===== src/rtl/carfield_mailbox_responder_pkg.sv =====
// carfield_mailbox_pkg
// Shared definitions for the Carfield mailbox responder:
//   - register offsets inside one mailbox window
//   - size of one mailbox window
//   - per-mailbox register bundle type
//   - handshake FSM state encoding
//   - byte-strobe merge helper
package carfield_mailbox_pkg;

  localparam logic [7:0] OFF_LETTER0  = 8'h00;
  localparam logic [7:0] OFF_LETTER1  = 8'h04;
  localparam logic [7:0] OFF_DOORBELL = 8'h08;
  localparam logic [7:0] OFF_COMPLETE = 8'h0C;
  localparam logic [7:0] OFF_IRQ_EN   = 8'h10;
  localparam logic [7:0] OFF_DONE_CLR = 8'h14;

  localparam int unsigned MboxWinSize = 32'h0000_0100;

  typedef struct packed {
    logic [31:0] letter0;
    logic [31:0] letter1;
    logic        pending;
    logic        overrun;
    logic        done;
    logic        rcv_en;
    logic        snd_en;
  } mbox_reg_t;

  typedef enum logic [0:0] {
    IDLE = 1'b0,
    RESP = 1'b1
  } state_e;

  // Merge write data into an existing word, one byte per strobe bit.
  function automatic logic [31:0] apply_wstrb(input logic [31:0] old_val,
                                              input logic [31:0] wdata,
                                              input logic [3:0]  wstrb);
    logic [31:0] res;
    res = old_val;
    for (int b = 0; b < 4; b++) begin
      if (wstrb[b]) begin
        res[8*b +: 8] = wdata[8*b +: 8];
      end else begin
        res[8*b +: 8] = old_val[8*b +: 8];
      end
    end
    return res;
  endfunction

endpackage


===== src/rtl/carfield_mailbox_responder_if.sv =====
// carfield_mailbox_responder_if
// Simple request/response bus between the AXI bridge and the mailbox responder.
//   req_*  : request channel (valid/ready, address, write flag, data, strobes)
//   rsp_*  : response channel (valid/ready, read data, decode error)
// Modports: master = bridge side, slave = responder side.
interface carfield_mailbox_responder_if #(
  parameter int unsigned AddrWidth = 48
);
  logic                 req_valid_i;
  logic                 req_ready_o;
  logic [AddrWidth-1:0] req_addr_i;
  logic                 req_write_i;
  logic [31:0]          req_wdata_i;
  logic [3:0]           req_wstrb_i;
  logic                 rsp_valid_o;
  logic                 rsp_ready_i;
  logic [31:0]          rsp_rdata_o;
  logic                 rsp_error_o;

  modport master (
    output req_valid_i, req_addr_i, req_write_i, req_wdata_i, req_wstrb_i, rsp_ready_i,
    input  req_ready_o, rsp_valid_o, rsp_rdata_o, rsp_error_o
  );

  modport slave (
    input  req_valid_i, req_addr_i, req_write_i, req_wdata_i, req_wstrb_i, rsp_ready_i,
    output req_ready_o, rsp_valid_o, rsp_rdata_o, rsp_error_o
  );
endinterface


===== src/rtl/carfield_mailbox_responder_unit.sv =====
// carfield_mailbox_unit
// Register file of one mailbox: two letter words, doorbell/complete flags,
// interrupt enables.
//   i_clk, i_rst : clock, synchronous active-high reset
//   i_wr_en      : write strobe, already qualified by decode (no error)
//   i_off        : register offset inside the mailbox window
//   i_wdata/i_wstrb : write data and byte strobes
//   o_rdata      : read data for i_off
//   o_hit        : i_off names a mapped register
//   o_rcv_irq/o_snd_irq : doorbell / completion interrupts
module carfield_mailbox_unit
  import carfield_mailbox_pkg::*;
(
  input  logic        i_clk,
  input  logic        i_rst,
  input  logic        i_wr_en,
  input  logic [7:0]  i_off,
  input  logic [31:0] i_wdata,
  input  logic [3:0]  i_wstrb,
  output logic [31:0] o_rdata,
  output logic        o_hit,
  output logic        o_rcv_irq,
  output logic        o_snd_irq
);

  mbox_reg_t r_regs;

  // Register update; flag registers only honour wstrb[0].
  always_ff @(posedge i_clk) begin
    if (i_rst) begin
      r_regs <= '0;
    end else if (i_wr_en) begin
      case (i_off)
        OFF_LETTER0: r_regs.letter0 <= apply_wstrb(r_regs.letter0, i_wdata, i_wstrb);
        OFF_LETTER1: r_regs.letter1 <= apply_wstrb(r_regs.letter1, i_wdata, i_wstrb);
        OFF_DOORBELL: begin
          if (i_wstrb[0] && i_wdata[0]) begin
            // A second ring before completion is recorded as overrun.
            r_regs.overrun <= r_regs.overrun | r_regs.pending;
            r_regs.pending <= 1'b1;
            r_regs.done    <= 1'b0;
          end
        end
        OFF_COMPLETE: begin
          if (i_wstrb[0] && i_wdata[0]) begin
            r_regs.pending <= 1'b0;
            r_regs.done    <= 1'b1;
          end
          if (i_wstrb[0] && i_wdata[1]) begin
            r_regs.overrun <= 1'b0;
          end
        end
        OFF_IRQ_EN: begin
          if (i_wstrb[0]) begin
            r_regs.rcv_en <= i_wdata[0];
            r_regs.snd_en <= i_wdata[1];
          end
        end
        OFF_DONE_CLR: begin
          if (i_wstrb[0] && i_wdata[0]) begin
            r_regs.done <= 1'b0;
          end
        end
        default: r_regs <= r_regs;
      endcase
    end else begin
      r_regs <= r_regs;
    end
  end

  // Read mux and offset-valid flag.
  always_comb begin
    o_rdata = 32'h0000_0000;
    o_hit   = 1'b1;
    case (i_off)
      OFF_LETTER0:  o_rdata = r_regs.letter0;
      OFF_LETTER1:  o_rdata = r_regs.letter1;
      OFF_DOORBELL: o_rdata = {30'b0, r_regs.overrun, r_regs.pending};
      OFF_COMPLETE: o_rdata = {31'b0, r_regs.done};
      OFF_IRQ_EN:   o_rdata = {30'b0, r_regs.snd_en, r_regs.rcv_en};
      OFF_DONE_CLR: o_rdata = 32'h0000_0000;
      default: begin
        o_rdata = 32'h0000_0000;
        o_hit   = 1'b0;
      end
    endcase
  end

  // Interrupts come straight from flops, no input path.
  assign o_rcv_irq = r_regs.pending & r_regs.rcv_en;
  assign o_snd_irq = r_regs.done & r_regs.snd_en;

endmodule


===== src/rtl/carfield_mailbox_responder.sv =====
// carfield_mailbox_responder
// Mailbox window responder: decodes requests, routes them to NumMbox mailbox
// units and returns one response per request through a two-state handshake.
//   clk_i, rst_i : clock, synchronous active-high reset
//   bus          : request/response bus (slave side)
//   rcv_irq_o    : per-mailbox doorbell interrupt
//   snd_irq_o    : per-mailbox completion interrupt
module carfield_mailbox_responder
  import carfield_mailbox_pkg::*;
#(
  parameter int unsigned          NumMbox   = 4,
  parameter int unsigned          AddrWidth = 48,
  parameter logic [AddrWidth-1:0] MboxBase  = AddrWidth'(32'h4000_0000),
  parameter logic [AddrWidth-1:0] MboxSize  = AddrWidth'(32'h0000_1000)
) (
  input  logic                         clk_i,
  input  logic                         rst_i,
  carfield_mailbox_responder_if.slave  bus,
  output logic [NumMbox-1:0]           rcv_irq_o,
  output logic [NumMbox-1:0]           snd_irq_o
);

  localparam logic [AddrWidth-1:0] MboxSpan = AddrWidth'(NumMbox * MboxWinSize);

  state_e               r_state;
  state_e               w_state_next;
  logic [31:0]          r_rdata;
  logic                 r_error;

  logic [AddrWidth-1:0] w_off;
  logic [3:0]           w_idx;
  logic                 w_accept;
  logic                 w_err;
  logic [31:0]          w_sel_rdata;
  logic                 w_sel_hit;
  logic [31:0]          w_unit_rdata [NumMbox];
  logic [NumMbox-1:0]   w_unit_hit;
  logic [NumMbox-1:0]   w_unit_wr;

  assign w_off    = bus.req_addr_i - MboxBase;
  assign w_idx    = w_off[11:8];
  assign w_accept = bus.req_valid_i & (r_state == IDLE);

  // Select the addressed mailbox's read data and offset-valid flag.
  always_comb begin
    w_sel_rdata = 32'h0000_0000;
    w_sel_hit   = 1'b0;
    for (int i = 0; i < NumMbox; i++) begin
      if (w_idx == 4'(i)) begin
        w_sel_rdata = w_unit_rdata[i];
        w_sel_hit   = w_unit_hit[i];
      end else begin
        w_sel_rdata = w_sel_rdata;
        w_sel_hit   = w_sel_hit;
      end
    end
  end

  // Decode error: outside the window, beyond the last mailbox, misaligned,
  // or unmapped register offset.
  assign w_err = (bus.req_addr_i < MboxBase) | (w_off >= MboxSize) |
                 (w_off >= MboxSpan) | (bus.req_addr_i[1:0] != 2'b00) | ~w_sel_hit;

  for (genvar g = 0; g < NumMbox; g++) begin : g_mbox
    assign w_unit_wr[g] = w_accept & bus.req_write_i & ~w_err & (w_idx == 4'(g));

    carfield_mailbox_unit u_unit (
      .i_clk     (clk_i),
      .i_rst     (rst_i),
      .i_wr_en   (w_unit_wr[g]),
      .i_off     (w_off[7:0]),
      .i_wdata   (bus.req_wdata_i),
      .i_wstrb   (bus.req_wstrb_i),
      .o_rdata   (w_unit_rdata[g]),
      .o_hit     (w_unit_hit[g]),
      .o_rcv_irq (rcv_irq_o[g]),
      .o_snd_irq (snd_irq_o[g])
    );
  end

  // Handshake next-state logic.
  always_comb begin
    w_state_next = r_state;
    case (r_state)
      IDLE: begin
        if (bus.req_valid_i) w_state_next = RESP;
        else                 w_state_next = IDLE;
      end
      RESP: begin
        if (bus.rsp_ready_i) w_state_next = IDLE;
        else                 w_state_next = RESP;
      end
      default: w_state_next = IDLE;
    endcase
  end

  // State register and response latch; rdata is 0 on writes and errors.
  always_ff @(posedge clk_i) begin
    if (rst_i) begin
      r_state <= IDLE;
      r_rdata <= 32'h0000_0000;
      r_error <= 1'b0;
    end else begin
      r_state <= w_state_next;
      if (w_accept) begin
        r_rdata <= (w_err | bus.req_write_i) ? 32'h0000_0000 : w_sel_rdata;
        r_error <= w_err;
      end else begin
        r_rdata <= r_rdata;
        r_error <= r_error;
      end
    end
  end

  assign bus.req_ready_o = (r_state == IDLE);
  assign bus.rsp_valid_o = (r_state == RESP);
  assign bus.rsp_rdata_o = r_rdata;
  assign bus.rsp_error_o = r_error;

endmodule


===== src/flat_wrapper.sv =====
// flat-port wrapper written by rule: the top's interface ports become plain ports
module carfield_mailbox_responder_flat import carfield_mailbox_pkg::*;
#(
  parameter int unsigned          NumMbox   = 4,
  parameter int unsigned          AddrWidth = 48,
  parameter logic [AddrWidth-1:0] MboxBase  = AddrWidth'(32'h4000_0000),
  parameter logic [AddrWidth-1:0] MboxSize  = AddrWidth'(32'h0000_1000)
)
  (clk_i, rst_i, rcv_irq_o, snd_irq_o, bus_req_valid_i, bus_req_addr_i, bus_req_write_i, bus_req_wdata_i, bus_req_wstrb_i, bus_rsp_ready_i, bus_req_ready_o, bus_rsp_valid_o, bus_rsp_rdata_o, bus_rsp_error_o);
  carfield_mailbox_responder_if #(.AddrWidth(AddrWidth)) bus_i ();
  input  logic clk_i;
  input  logic rst_i;
  output logic [NumMbox-1:0] rcv_irq_o;
  output logic [NumMbox-1:0] snd_irq_o;
  input wire logic [$bits(bus_i.req_valid_i)-1:0] bus_req_valid_i;
  input wire logic [$bits(bus_i.req_addr_i)-1:0] bus_req_addr_i;
  input wire logic [$bits(bus_i.req_write_i)-1:0] bus_req_write_i;
  input wire logic [$bits(bus_i.req_wdata_i)-1:0] bus_req_wdata_i;
  input wire logic [$bits(bus_i.req_wstrb_i)-1:0] bus_req_wstrb_i;
  input wire logic [$bits(bus_i.rsp_ready_i)-1:0] bus_rsp_ready_i;
  output wire logic [$bits(bus_i.req_ready_o)-1:0] bus_req_ready_o;
  output wire logic [$bits(bus_i.rsp_valid_o)-1:0] bus_rsp_valid_o;
  output wire logic [$bits(bus_i.rsp_rdata_o)-1:0] bus_rsp_rdata_o;
  output wire logic [$bits(bus_i.rsp_error_o)-1:0] bus_rsp_error_o;
  assign bus_i.req_valid_i = bus_req_valid_i;
  assign bus_i.req_addr_i = bus_req_addr_i;
  assign bus_i.req_write_i = bus_req_write_i;
  assign bus_i.req_wdata_i = bus_req_wdata_i;
  assign bus_i.req_wstrb_i = bus_req_wstrb_i;
  assign bus_i.rsp_ready_i = bus_rsp_ready_i;
  assign bus_req_ready_o = bus_i.req_ready_o;
  assign bus_rsp_valid_o = bus_i.rsp_valid_o;
  assign bus_rsp_rdata_o = bus_i.rsp_rdata_o;
  assign bus_rsp_error_o = bus_i.rsp_error_o;
  carfield_mailbox_responder #(.NumMbox(NumMbox), .AddrWidth(AddrWidth), .MboxBase(MboxBase), .MboxSize(MboxSize)) u_core (.clk_i(clk_i), .rst_i(rst_i), .bus(bus_i), .rcv_irq_o(rcv_irq_o), .snd_irq_o(snd_irq_o));
endmodule

===== config.mk =====
export PLATFORM = ihp-sg13g2
export DESIGN_NAME = carfield_mailbox_responder_flat
export DESIGN_NICKNAME = d
export VERILOG_FILES = /design/src/rtl/carfield_mailbox_responder_pkg.sv /design/src/rtl/carfield_mailbox_responder_if.sv /design/src/rtl/carfield_mailbox_responder_unit.sv /design/src/rtl/carfield_mailbox_responder.sv /design/src/flat_wrapper.sv
export SDC_FILE = /design/constraint.sdc
export NUM_CORES = 1
export LEC_CHECK = 0
export ABC_AREA = 0
export BUFFER_PORTS_ARGS = -buffer_cell sg13g2_buf_4
export CELL_PAD_IN_SITES_DETAIL_PLACEMENT = 0
export CELL_PAD_IN_SITES_GLOBAL_PLACEMENT = 2
export CORE_ASPECT_RATIO = 0.8
export CORE_UTILIZATION = 41
export DETAILED_ROUTE_END_ITERATION = 10
export GPL_ROUTABILITY_DRIVEN = 0
export PLACE_DENSITY = 0.78
export SETUP_SLACK_MARGIN = 0.4
export SLEW_MARGIN = 25
export SYNTH_ARGS = -nofsm -noshare
export SYNTH_HDL_FRONTEND = slang
export SYNTH_SLANG_ARGS = --single-unit

===== constraint.sdc =====
create_clock -name clk_i -period 1.75 [get_ports clk_i]
set_input_delay 0.175 -clock clk_i [delete_from_list [all_inputs] [get_ports clk_i]]
set_output_delay 0.175 -clock clk_i [all_outputs]
set_load 0.03 [all_outputs]

# After elaboration in Yosys (flattened, before gate mapping)

Index checks and enable logic that the tools add are counted.

Flip-flop bits (word level): 310
Bits of input ports: 89
Output and inout port bits: 43
Logic and storage cells: 186

Add/sub/neg operators: 1
Order comparisons: 3
Equality and inequality tests: 12
Multiplexer cells: 32
Bitwise gates (word level): 27
Reduce and logical (&&, ||, !) cells: 56

Operator list:

| kind                                                                    | count |
|---|---|
| 32-bit one-hot mux with 5 select lines                                  | 4 |
| 32-bit two-way mux                                                      | 5 |
| 3-bit AND reduction                                                     | 36 |
| 48-bit by 11-bit >= comparator with 1-bit output, second input constant | 1 |
| 48-bit by 13-bit >= comparator with 1-bit output, second input constant | 1 |
| 48-bit by 31-bit < comparator with 1-bit output, second input constant  | 1 |
| 48-bit by 31-bit subtractor with 48-bit output, second input constant   | 1 |
| 4-bit AND reduction                                                     | 8 |
| 5-bit AND reduction                                                     | 4 |
| 8-bit by 4-bit equality test with 1-bit output, second input constant   | 2 |
| 8-bit by 5-bit equality test with 1-bit output, second input constant   | 2 |
| 2-bit one-hot mux with 2 select lines                                   | 4 |
| 1-bit bitwise AND                                                       | 15 |
| 3-bit two-way mux                                                       | 4 |
| 1-bit one-hot mux with 3 select lines                                   | 4 |
| 1-bit two-way mux                                                       | 10 |
| 1-bit bitwise OR                                                        | 9 |
| 4-bit by 2-bit equality test with 1-bit output, second input constant   | 2 |
| 8-bit by 3-bit equality test with 1-bit output, second input constant   | 1 |
| 8-bit zero test                                                         | 1 |
| 2-bit != test, second input constant                                    | 4 |
| 6-bit OR reduction                                                      | 1 |
| 4-bit by 1-bit equality test with 1-bit output, second input constant   | 1 |
| 4-bit zero test                                                         | 1 |
| 5 further kinds                                                         | 9 |

# Longest topological paths before layout

Depth in word-level cells: 14
Gate-level depth with buffers: 11
Mapped depth without buffers: 6

# Hierarchy

From an unflattened synthesis, not the netlist that was laid out.

Cells, all modules: 1907
Area total of the unflattened synthesis: 31019.1 µm²

By module, submodules not included:

| module                                              | instances | cells an instance | area each (µm²) | seq. area each (µm²) |
|---|---|---|---|---|
| carfield_mailbox_unit (u_core.g_mbox[0].u_unit ...) | 3         | 422               | 6527.0          | 3380.2 |
| carfield_mailbox_unit (u_core.g_mbox[2].u_unit)     | 1         | 415               | 7038.0          | 3380.2 |
| carfield_mailbox_responder                          | 1         | 226               | 4399.9          | 1665.6 |

# Least setup slack after synthesis

No wires, ideal clock.

Kind: input-to-reg
Start point: input bus_req_addr_i[38]
End point: register u_core.g_mbox[2].u_unit.r_regs[3] (netlist bit)
Setup time: 138 ps
Arrival: 1308 ps
Setup slack: 304 ps
Stages: 10
Buffers on the path: 4
Path through: nor4_1 > nand4_1 > buf_2 > or2_1 > buf_4 > nor4_2 > buf_8 > buf_16 > nand3_1 > a221oi_1

Word-level cells in the longest chain between the ends: 10
Elaborated cells on any way between the ends: 12
Classes of those cells: add/sub (1); order compare (3); bitwise (7); reduce/logical (1)

RTL lines:

| item                                             | line                                  | RTL |
|---|---|---|
| from (decl)                                      | flat_wrapper.sv:16                    | `input wire logic [$bits(bus_i.req_addr_i)-1:0] bus_req_addr_i;` |
| 48-bit by 31-bit subtractor with 48-bit output   | carfield_mailbox_responder.sv:40      | `assign w_off = bus.req_addr_i - MboxBase;` |
| 48-bit by 13-bit >= comparator with 1-bit output | carfield_mailbox_responder.sv:61      | `assign w_err = (bus.req_addr_i < MboxBase) \| (w_off >= MboxSize) \|` |
| 1-bit bitwise OR                                 | carfield_mailbox_responder.sv:61      |  |
| 1-bit bitwise OR *                               | carfield_mailbox_responder.sv:61      |  |
| 1-bit bitwise OR * (2 in series)                 | carfield_mailbox_responder.sv:62      | `(w_off >= MboxSpan) \| (bus.req_addr_i[1:0] != 2'b00) \| ~w_sel_hit;` |
| 1-bit inverter *                                 | carfield_mailbox_responder.sv:65      | `assign w_unit_wr[g] = w_accept & bus.req_write_i & ~w_err & (w_idx == 4'(g));` |
| 1-bit bitwise AND * (2 in series)                | carfield_mailbox_responder.sv:65      |  |
| 4-bit AND reduction (no line) *                  | n/a                                   |  |
| to (signal assigned)                             | carfield_mailbox_responder_unit.sv:64 | `default: r_regs <= r_regs;` |
| to (signal assigned)                             | carfield_mailbox_responder_unit.sv:67 | `r_regs <= r_regs;` |
| to (decl)                                        | carfield_mailbox_responder_unit.sv:26 | `mbox_reg_t r_regs;` |

Mark *: on every way between the ends. The rest lies on a longest branch, timed or not.
A chain may end at the register's enable or synchronous reset.

# Worst setup path in the final report

Start point: register u_core.r_state, in the netlist u_core.bus.rsp_valid_o
End point: register u_core.g_mbox[0].u_unit.r_regs[51] (netlist bit)

Word-level cells in the longest chain between the ends: 6

RTL lines:

| item                            | line                                  | RTL |
|---|---|---|
| from (decl)                     | carfield_mailbox_responder.sv:25      | `state_e r_state;` |
| from (signal assigned)          | carfield_mailbox_responder.sv:104     | `r_state <= w_state_next;` |
| 1-bit inverter                  | carfield_mailbox_responder.sv:42      | `assign w_accept = bus.req_valid_i & (r_state == IDLE);` |
| 1-bit bitwise AND               | carfield_mailbox_responder.sv:42      |  |
| 1-bit bitwise AND (3 in series) | carfield_mailbox_responder.sv:65      |  |
| 3-bit AND reduction (no line)   | n/a                                   |  |
| to (signal assigned)            | carfield_mailbox_responder_unit.sv:64 |  |
| to (signal assigned)            | carfield_mailbox_responder_unit.sv:67 |  |
| to (decl)                       | carfield_mailbox_responder_unit.sv:26 |  |

No other way between the ends.

==> report_table.html <==
<table>
<tr><th>Metric</th><th>Value</th></tr>
<tr><th colspan="2">CTS</th></tr>
<tr><td>Source-to-sink clock delay at the later pin of the worst-skew pair</td><td>0.27 ns</td></tr>
<tr><td>Number of clock buffers inserted by TritonCTS</td><td>48</td></tr>
<tr><td>CTS Buffer Depth</td><td>3</td></tr>
<tr><td>Root buf cell</td><td>buf_16</td></tr>
<tr><td>Clock Pin Slew Worst Setup and Hold Paths</td><td>approximately 0.030 ns</td></tr>
<tr><td>CTS HTree Levels</td><td>3</td></tr>
<tr><td>Clock tree from TritonCTS</td><td>done</td></tr>
<tr><td>Clock tree sinks</td><td>310</td></tr>
<tr><td>Post-CTS Hold Buffers</td><td>0</td></tr>
<tr><th colspan="2">Timing</th></tr>
<tr><td>Transition time at the pin with the least slew margin</td><td>0.3463 ns</td></tr>
<tr><td>Count of endpoints failing setup in the final report</td><td>0</td></tr>
<tr><td>Relative slew margins</td><td>86.19%</td></tr>
<tr><td>Number of max-fanout violations in the final report</td><td>0</td></tr>
<tr><td>Number of hold violations in the final report</td><td>0</td></tr>
<tr><td>Share of the clock period used by the worst path after layout</td><td>88.20%</td></tr>
<tr><td>Timing-limited maximum frequency</td><td>647.8 MHz</td></tr>
<tr><td>Post-Route Setup TNS</td><td>0 ns</td></tr>
<tr><td>Number of max-slew violations in the final report</td><td>0</td></tr>
<tr><td>RSZ-0062 raised after global routing</td><td>yes</td></tr>
<tr><td>Time the final worst path needs with I/O delays and setup</td><td>1.544 ns</td></tr>
<tr><td>Setup Skew</td><td>approximately 0.0070 ns</td></tr>
<tr><th colspan="2">Global routing</th></tr>
<tr><td>GR Metal3 Demand/Resource</td><td>about 19%</td></tr>
<tr><td>Wire length of the first global-routing pass</td><td>approximately 120 mm</td></tr>
<tr><td>GR Metal2 Demand/Resource</td><td>25.47%</td></tr>
<tr><td>Total gr overflow</td><td>0</td></tr>
<tr><td>Global-route track usage on Metal4</td><td>less than 1%</td></tr>
<tr><td>Vias in the first global route</td><td>roughly 15000</td></tr>
<tr><td>Most crowded layer after global routing</td><td>Metal2</td></tr>
<tr><td>Number of antenna violations at the first check in global routing</td><td>0</td></tr>
<tr><td>Total global routing track utilization</td><td>10.86%</td></tr>
<tr><td>Maximum number of pins on one net before global-route repair</td><td>9</td></tr>
<tr><th colspan="2">Yosys</th></tr>
<tr><td>Largest family of logic cells by synthesized area</td><td>simple AND/OR/NAND/NOR gates</td></tr>
<tr><td>Share of synthesized area spent on multiplexers</td><td>under 10%</td></tr>
<tr><td>#FFs+latches synth</td><td>310</td></tr>
<tr><td>Post-synthesis cell type count</td><td>35</td></tr>
<tr><td>Post-synthesis cell area</td><td>slightly above 0.03 mm2</td></tr>
<tr><td>Simple-Gate Fraction of Synth Area</td><td>22.08%</td></tr>
<tr><td>Sequential fraction of the synthesis area</td><td>between 40 and 50%</td></tr>
<tr><td>Share of the synthesized netlist area taken by xor and xnor gates</td><td>0%</td></tr>
<tr><td>Fraction of the mapped netlist area in compound gates</td><td>between 10% and 20%</td></tr>
<tr><td>Count of mapped cells out of synthesis</td><td>1817</td></tr>
<tr><td>Synth Area per Inst</td><td>16.78 um2</td></tr>
<tr><td>Yosys warns</td><td>1</td></tr>
<tr><th colspan="2">Floorplan</th></tr>
<tr><td>Std cell rows</td><td>64</td></tr>
<tr><td>Effective utilization at floorplan</td><td>roughly two fifths</td></tr>
<tr><td>Die Outline Area</td><td>roughly 0.095 mm2</td></tr>
<tr><td>Tapcell Cnt</td><td>0</td></tr>
<tr><td>Core area</td><td>0.07362 mm2</td></tr>
<tr><td>I/O pins</td><td>132</td></tr>
<tr><td>Width of the chip</td><td>339.9 um</td></tr>
<tr><td>Height of the chip</td><td>roughly 280 um</td></tr>
<tr><th colspan="2">Run</th></tr>
<tr><td>Count of max-cap constraint violations</td><td>0</td></tr>
<tr><th colspan="2">Route</th></tr>
<tr><td>Number of remaining DRC errors</td><td>0</td></tr>
<tr><td>Length of routed Metal3 wiring</td><td>37.62 mm</td></tr>
<tr><td>Sum of routed wire length over all layers</td><td>80.25 mm</td></tr>
<tr><td>Number of optimization iterations in the first detailed-route pass</td><td>5</td></tr>
<tr><td>Routed via count</td><td>14910</td></tr>
<tr><td>Drt initial violations</td><td>768</td></tr>
<tr><td>Wl on Metal2</td><td>40.68 mm</td></tr>
<tr><td>Routed via count divided by cell count</td><td>about 6.2</td></tr>
<tr><td>Routed Antenna Nets</td><td>0</td></tr>
<tr><td>Average wire per cell in the routed design</td><td>about 33 um</td></tr>
<tr><td>Total length of routed Metal4 wires</td><td>1.935 mm</td></tr>
<tr><th colspan="2">Cells and area</th></tr>
<tr><td>Final Net Count</td><td>between 2000 and 3000</td></tr>
<tr><td>Synthesis-to-layout area growth</td><td>33.13%</td></tr>
<tr><td>Area taken by multi-input logic gates</td><td>0.01317 mm2</td></tr>
<tr><td>Fraction of layout cells with a size suffix above 1</td><td>23.03%</td></tr>
<tr><td>Fin util</td><td>55.14%</td></tr>
<tr><td>Final-layout fill cell count</td><td>4001</td></tr>
<tr><td>Combined flip-flop and latch cell area</td><td>around 0.015 mm2</td></tr>
<tr><td>Antenna Diode Count</td><td>0</td></tr>
<tr><th colspan="2">Critical path</th></tr>
<tr><td>Origin of the critical flop-to-flop path</td><td>u_core.bus.rsp_valid_o</td></tr>
<tr><td>CP Data Arrival Time</td><td>approximately 1.7 ns</td></tr>
<tr><td>Cell class contributing the biggest share of worst-path delay</td><td>simple AND/OR/NAND/NOR gates</td></tr>
<tr><td>Ordered list of cells on the worst path</td><td>nor2b_2 &gt; nand4_1 &gt; or3_2 &gt; buf_2 &gt; nor4_2 &gt; buf_2 &gt; buf_8 &gt; buf_8 &gt; nand3_1 &gt; a21oi_2</td></tr>
<tr><td>Crit path buffers/inverters</td><td>4</td></tr>
<tr><td>Depth of the most critical reg-to-reg path</td><td>10</td></tr>
<tr><td>Critical path start-end classification</td><td>register to register</td></tr>
<tr><td>Critical Path Start Type</td><td>register</td></tr>
<tr><td>Critical path endpoint category</td><td>register</td></tr>
<tr><td>Max Fanout on Critical Path</td><td>5</td></tr>
<tr><td>Slowest CP cell</td><td>or3_2</td></tr>
<tr><td>Worst R2R End</td><td>u_core.g_mbox[0].u_unit.r_regs[51]</td></tr>
<tr><td>Required time of the critical path</td><td>1.89 ns</td></tr>
<tr><td>Highest cell delay on the worst timing path</td><td>0.23 ns</td></tr>
<tr><td>Reg2reg setup slack</td><td>0.21 ns</td></tr>
<tr><th colspan="2">Worst hold path</th></tr>
<tr><td>Worst hold-check path type</td><td>input port to register</td></tr>
<tr><td>Hold path start</td><td>rst_i</td></tr>
<tr><td>Hold Path Cell Cnt</td><td>2</td></tr>
<tr><td>Endpoint of the worst hold path</td><td>u_core.g_mbox[0].u_unit.r_regs[46]</td></tr>
<tr><th colspan="2">Placed design</th></tr>
<tr><td>Input/output buffers</td><td>131</td></tr>
<tr><td>Detailed Place HPWL</td><td>60.12 mm</td></tr>
<tr><th colspan="2">Power</th></tr>
<tr><td>Peak VDD IR</td><td>13.18 mV</td></tr>
<tr><td>Power density cells</td><td>406.8 mW/mm2</td></tr>
<tr><td>Leakage component of the power</td><td>2.360 uW</td></tr>
<tr><th colspan="2">Status</th></tr>
<tr><td>Outcome</td><td>finished clean</td></tr>
</table>
[layout make-up]
class                           instances  share of cell area, %
Sequential cell                       310                  37.41
Timing Repair Buffer                  476                  18.88
Inverter                               16                 0.2190
Clock buffer                           49                  5.475
Clock inverter                          1                0.01788
Tie cell                              310                  5.542
Multi-Input combinational cell       1261                  32.45
[cells in the mapped netlist]
cell / instances / share of area [%]
mux4_1: 21 / 2.6
nor2b_2: 2 / 0.083
or3_1: 2 / 0.083
nand2_2: 48 / 1.7
a21oi_1: 282 / 8.4
or4_1: 1 / 0.048
buf_8: 32 / 2.5
o21ai_1: 47 / 1.4
and3_2: 1 / 0.042
tiehi: 1 / 0.024
nor3_1: 8 / 0.24
nor3_2: 2 / 0.11
buf_4: 36 / 1.7
and3_1: 12 / 0.50
a221oi_1: 13 / 0.62
inv_1: 15 / 0.27
dfrbpq_1: 310 / 50
nor4_1: 10 / 0.36
nor2_1: 19 / 0.45
buf_1: 114 / 2.7
a21o_1: 9 / 0.37
nor4_2: 11 / 0.79
nand3_1: 311 / 9.3
nor2_2: 1 / 0.036
nand4_1: 6 / 0.21
nand2_1: 284 / 6.8
buf_16: 1 / 0.15
a22oi_1: 64 / 2.3
mux2_1: 62 / 3.7
nor2b_1: 11 / 0.33
buf_2: 46 / 1.4
or2_1: 5 / 0.15
inv_2: 1 / 0.024
and4_1: 4 / 0.19
and2_1: 25 / 0.74
[power breakdown]
part           internal, uW  switching (uW)
sequential             9600            1.28
combinational           230             387
clock                  4080            2210
[cells in the final DEF (no fill, tap or decap), drive strengths merged, types with 4 or more instances in the layout]
cell type and instances:
nor2b 13, inv 17, tiehi 310, a22oi 64, and2 25, nand3 311
and4 4, buf 525, dfrbpq 310, a221oi 13, nor2 20, and3 13
mux2 62, or2 5, mux4 21, a21o 9, nor4 21, nand2 332
o21ai 47, nor3 10, nand4 6, a21oi 282
[metrics by stage]
stage / power [uW] / setup WS [ns] / instance area (um2) / cells / hold WS (ns)
2_1_floorplan: 10030 / 0.3398 / 33150 / 2126 / 0.2730
3_3_place_gp: 10280 / -0.04265 / 35180 / 2321 / 0.2737
3_5_place_dp: 10280 / -0.09880 / 35180 / 2321 / 0.2803
4_1_cts: 16530 / 0.2128 / 39640 / 2406 / 0.02436
5_1_grt: 16840 / 0.1420 / 40600 / 2423 / 0.02141
6_report: 16510 / 0.2064 / 40600 / 2423 / 0.06718
[flip-flops by register name, indices dropped and copies added, names as in the netlist]
register	cells
u_core.g_mbox.u_unit.r_regs	276
u_core.bus.rsp_rdata_o	32
u_core.bus.rsp_error_o	1
u_core.bus.rsp_valid_o	1
[logic make-up (layout without fill, tap and decap cells)]
group	Yosys count	in the layout
AND/OR/NAND/NOR	763	763
AO/OA/AOI/OAI	415	415
flip-flops	310	310
buffers and inverters	245	542
multiplexers	83	83
other	1	310
[timing repair]
item | CTS | global route
setup buffers | 35 | 17
endpoints found under the setup margin | 301 | 308
resized for setup | 212 | 107
pin swaps | 242 | 147
hold endpoints to repair | 0 | 0
[worst max-delay path by stage]
stage	start	end	slack [ns]	cells after the start
after floorplan	bus_req_addr_i[45]	u_core.g_mbox[2].u_unit.r_regs[3]	0.34	9
after global placement	bus_req_addr_i[23]	u_core.g_mbox[2].u_unit.r_regs[10]	-0.04	9
after detailed placement	bus_req_addr_i[13]	u_core.bus.rsp_rdata_o[21]	-0.1	9
after CTS	u_core.bus.rsp_valid_o	u_core.g_mbox[0].u_unit.r_regs[26]	0.21	10
after global routing	u_core.bus.rsp_valid_o	u_core.g_mbox[2].u_unit.r_regs[3]	0.14	10
final	u_core.bus.rsp_valid_o	u_core.g_mbox[0].u_unit.r_regs[51]	0.21	10
[per-layer routing]
layer   share of wire [%]  vias up
Metal5             0.0037        -
Metal4                2.4        2
Metal3                 47      296
Metal2                 51     7063
Metal1                  -     7552
(Power assumes the default switching activity.)
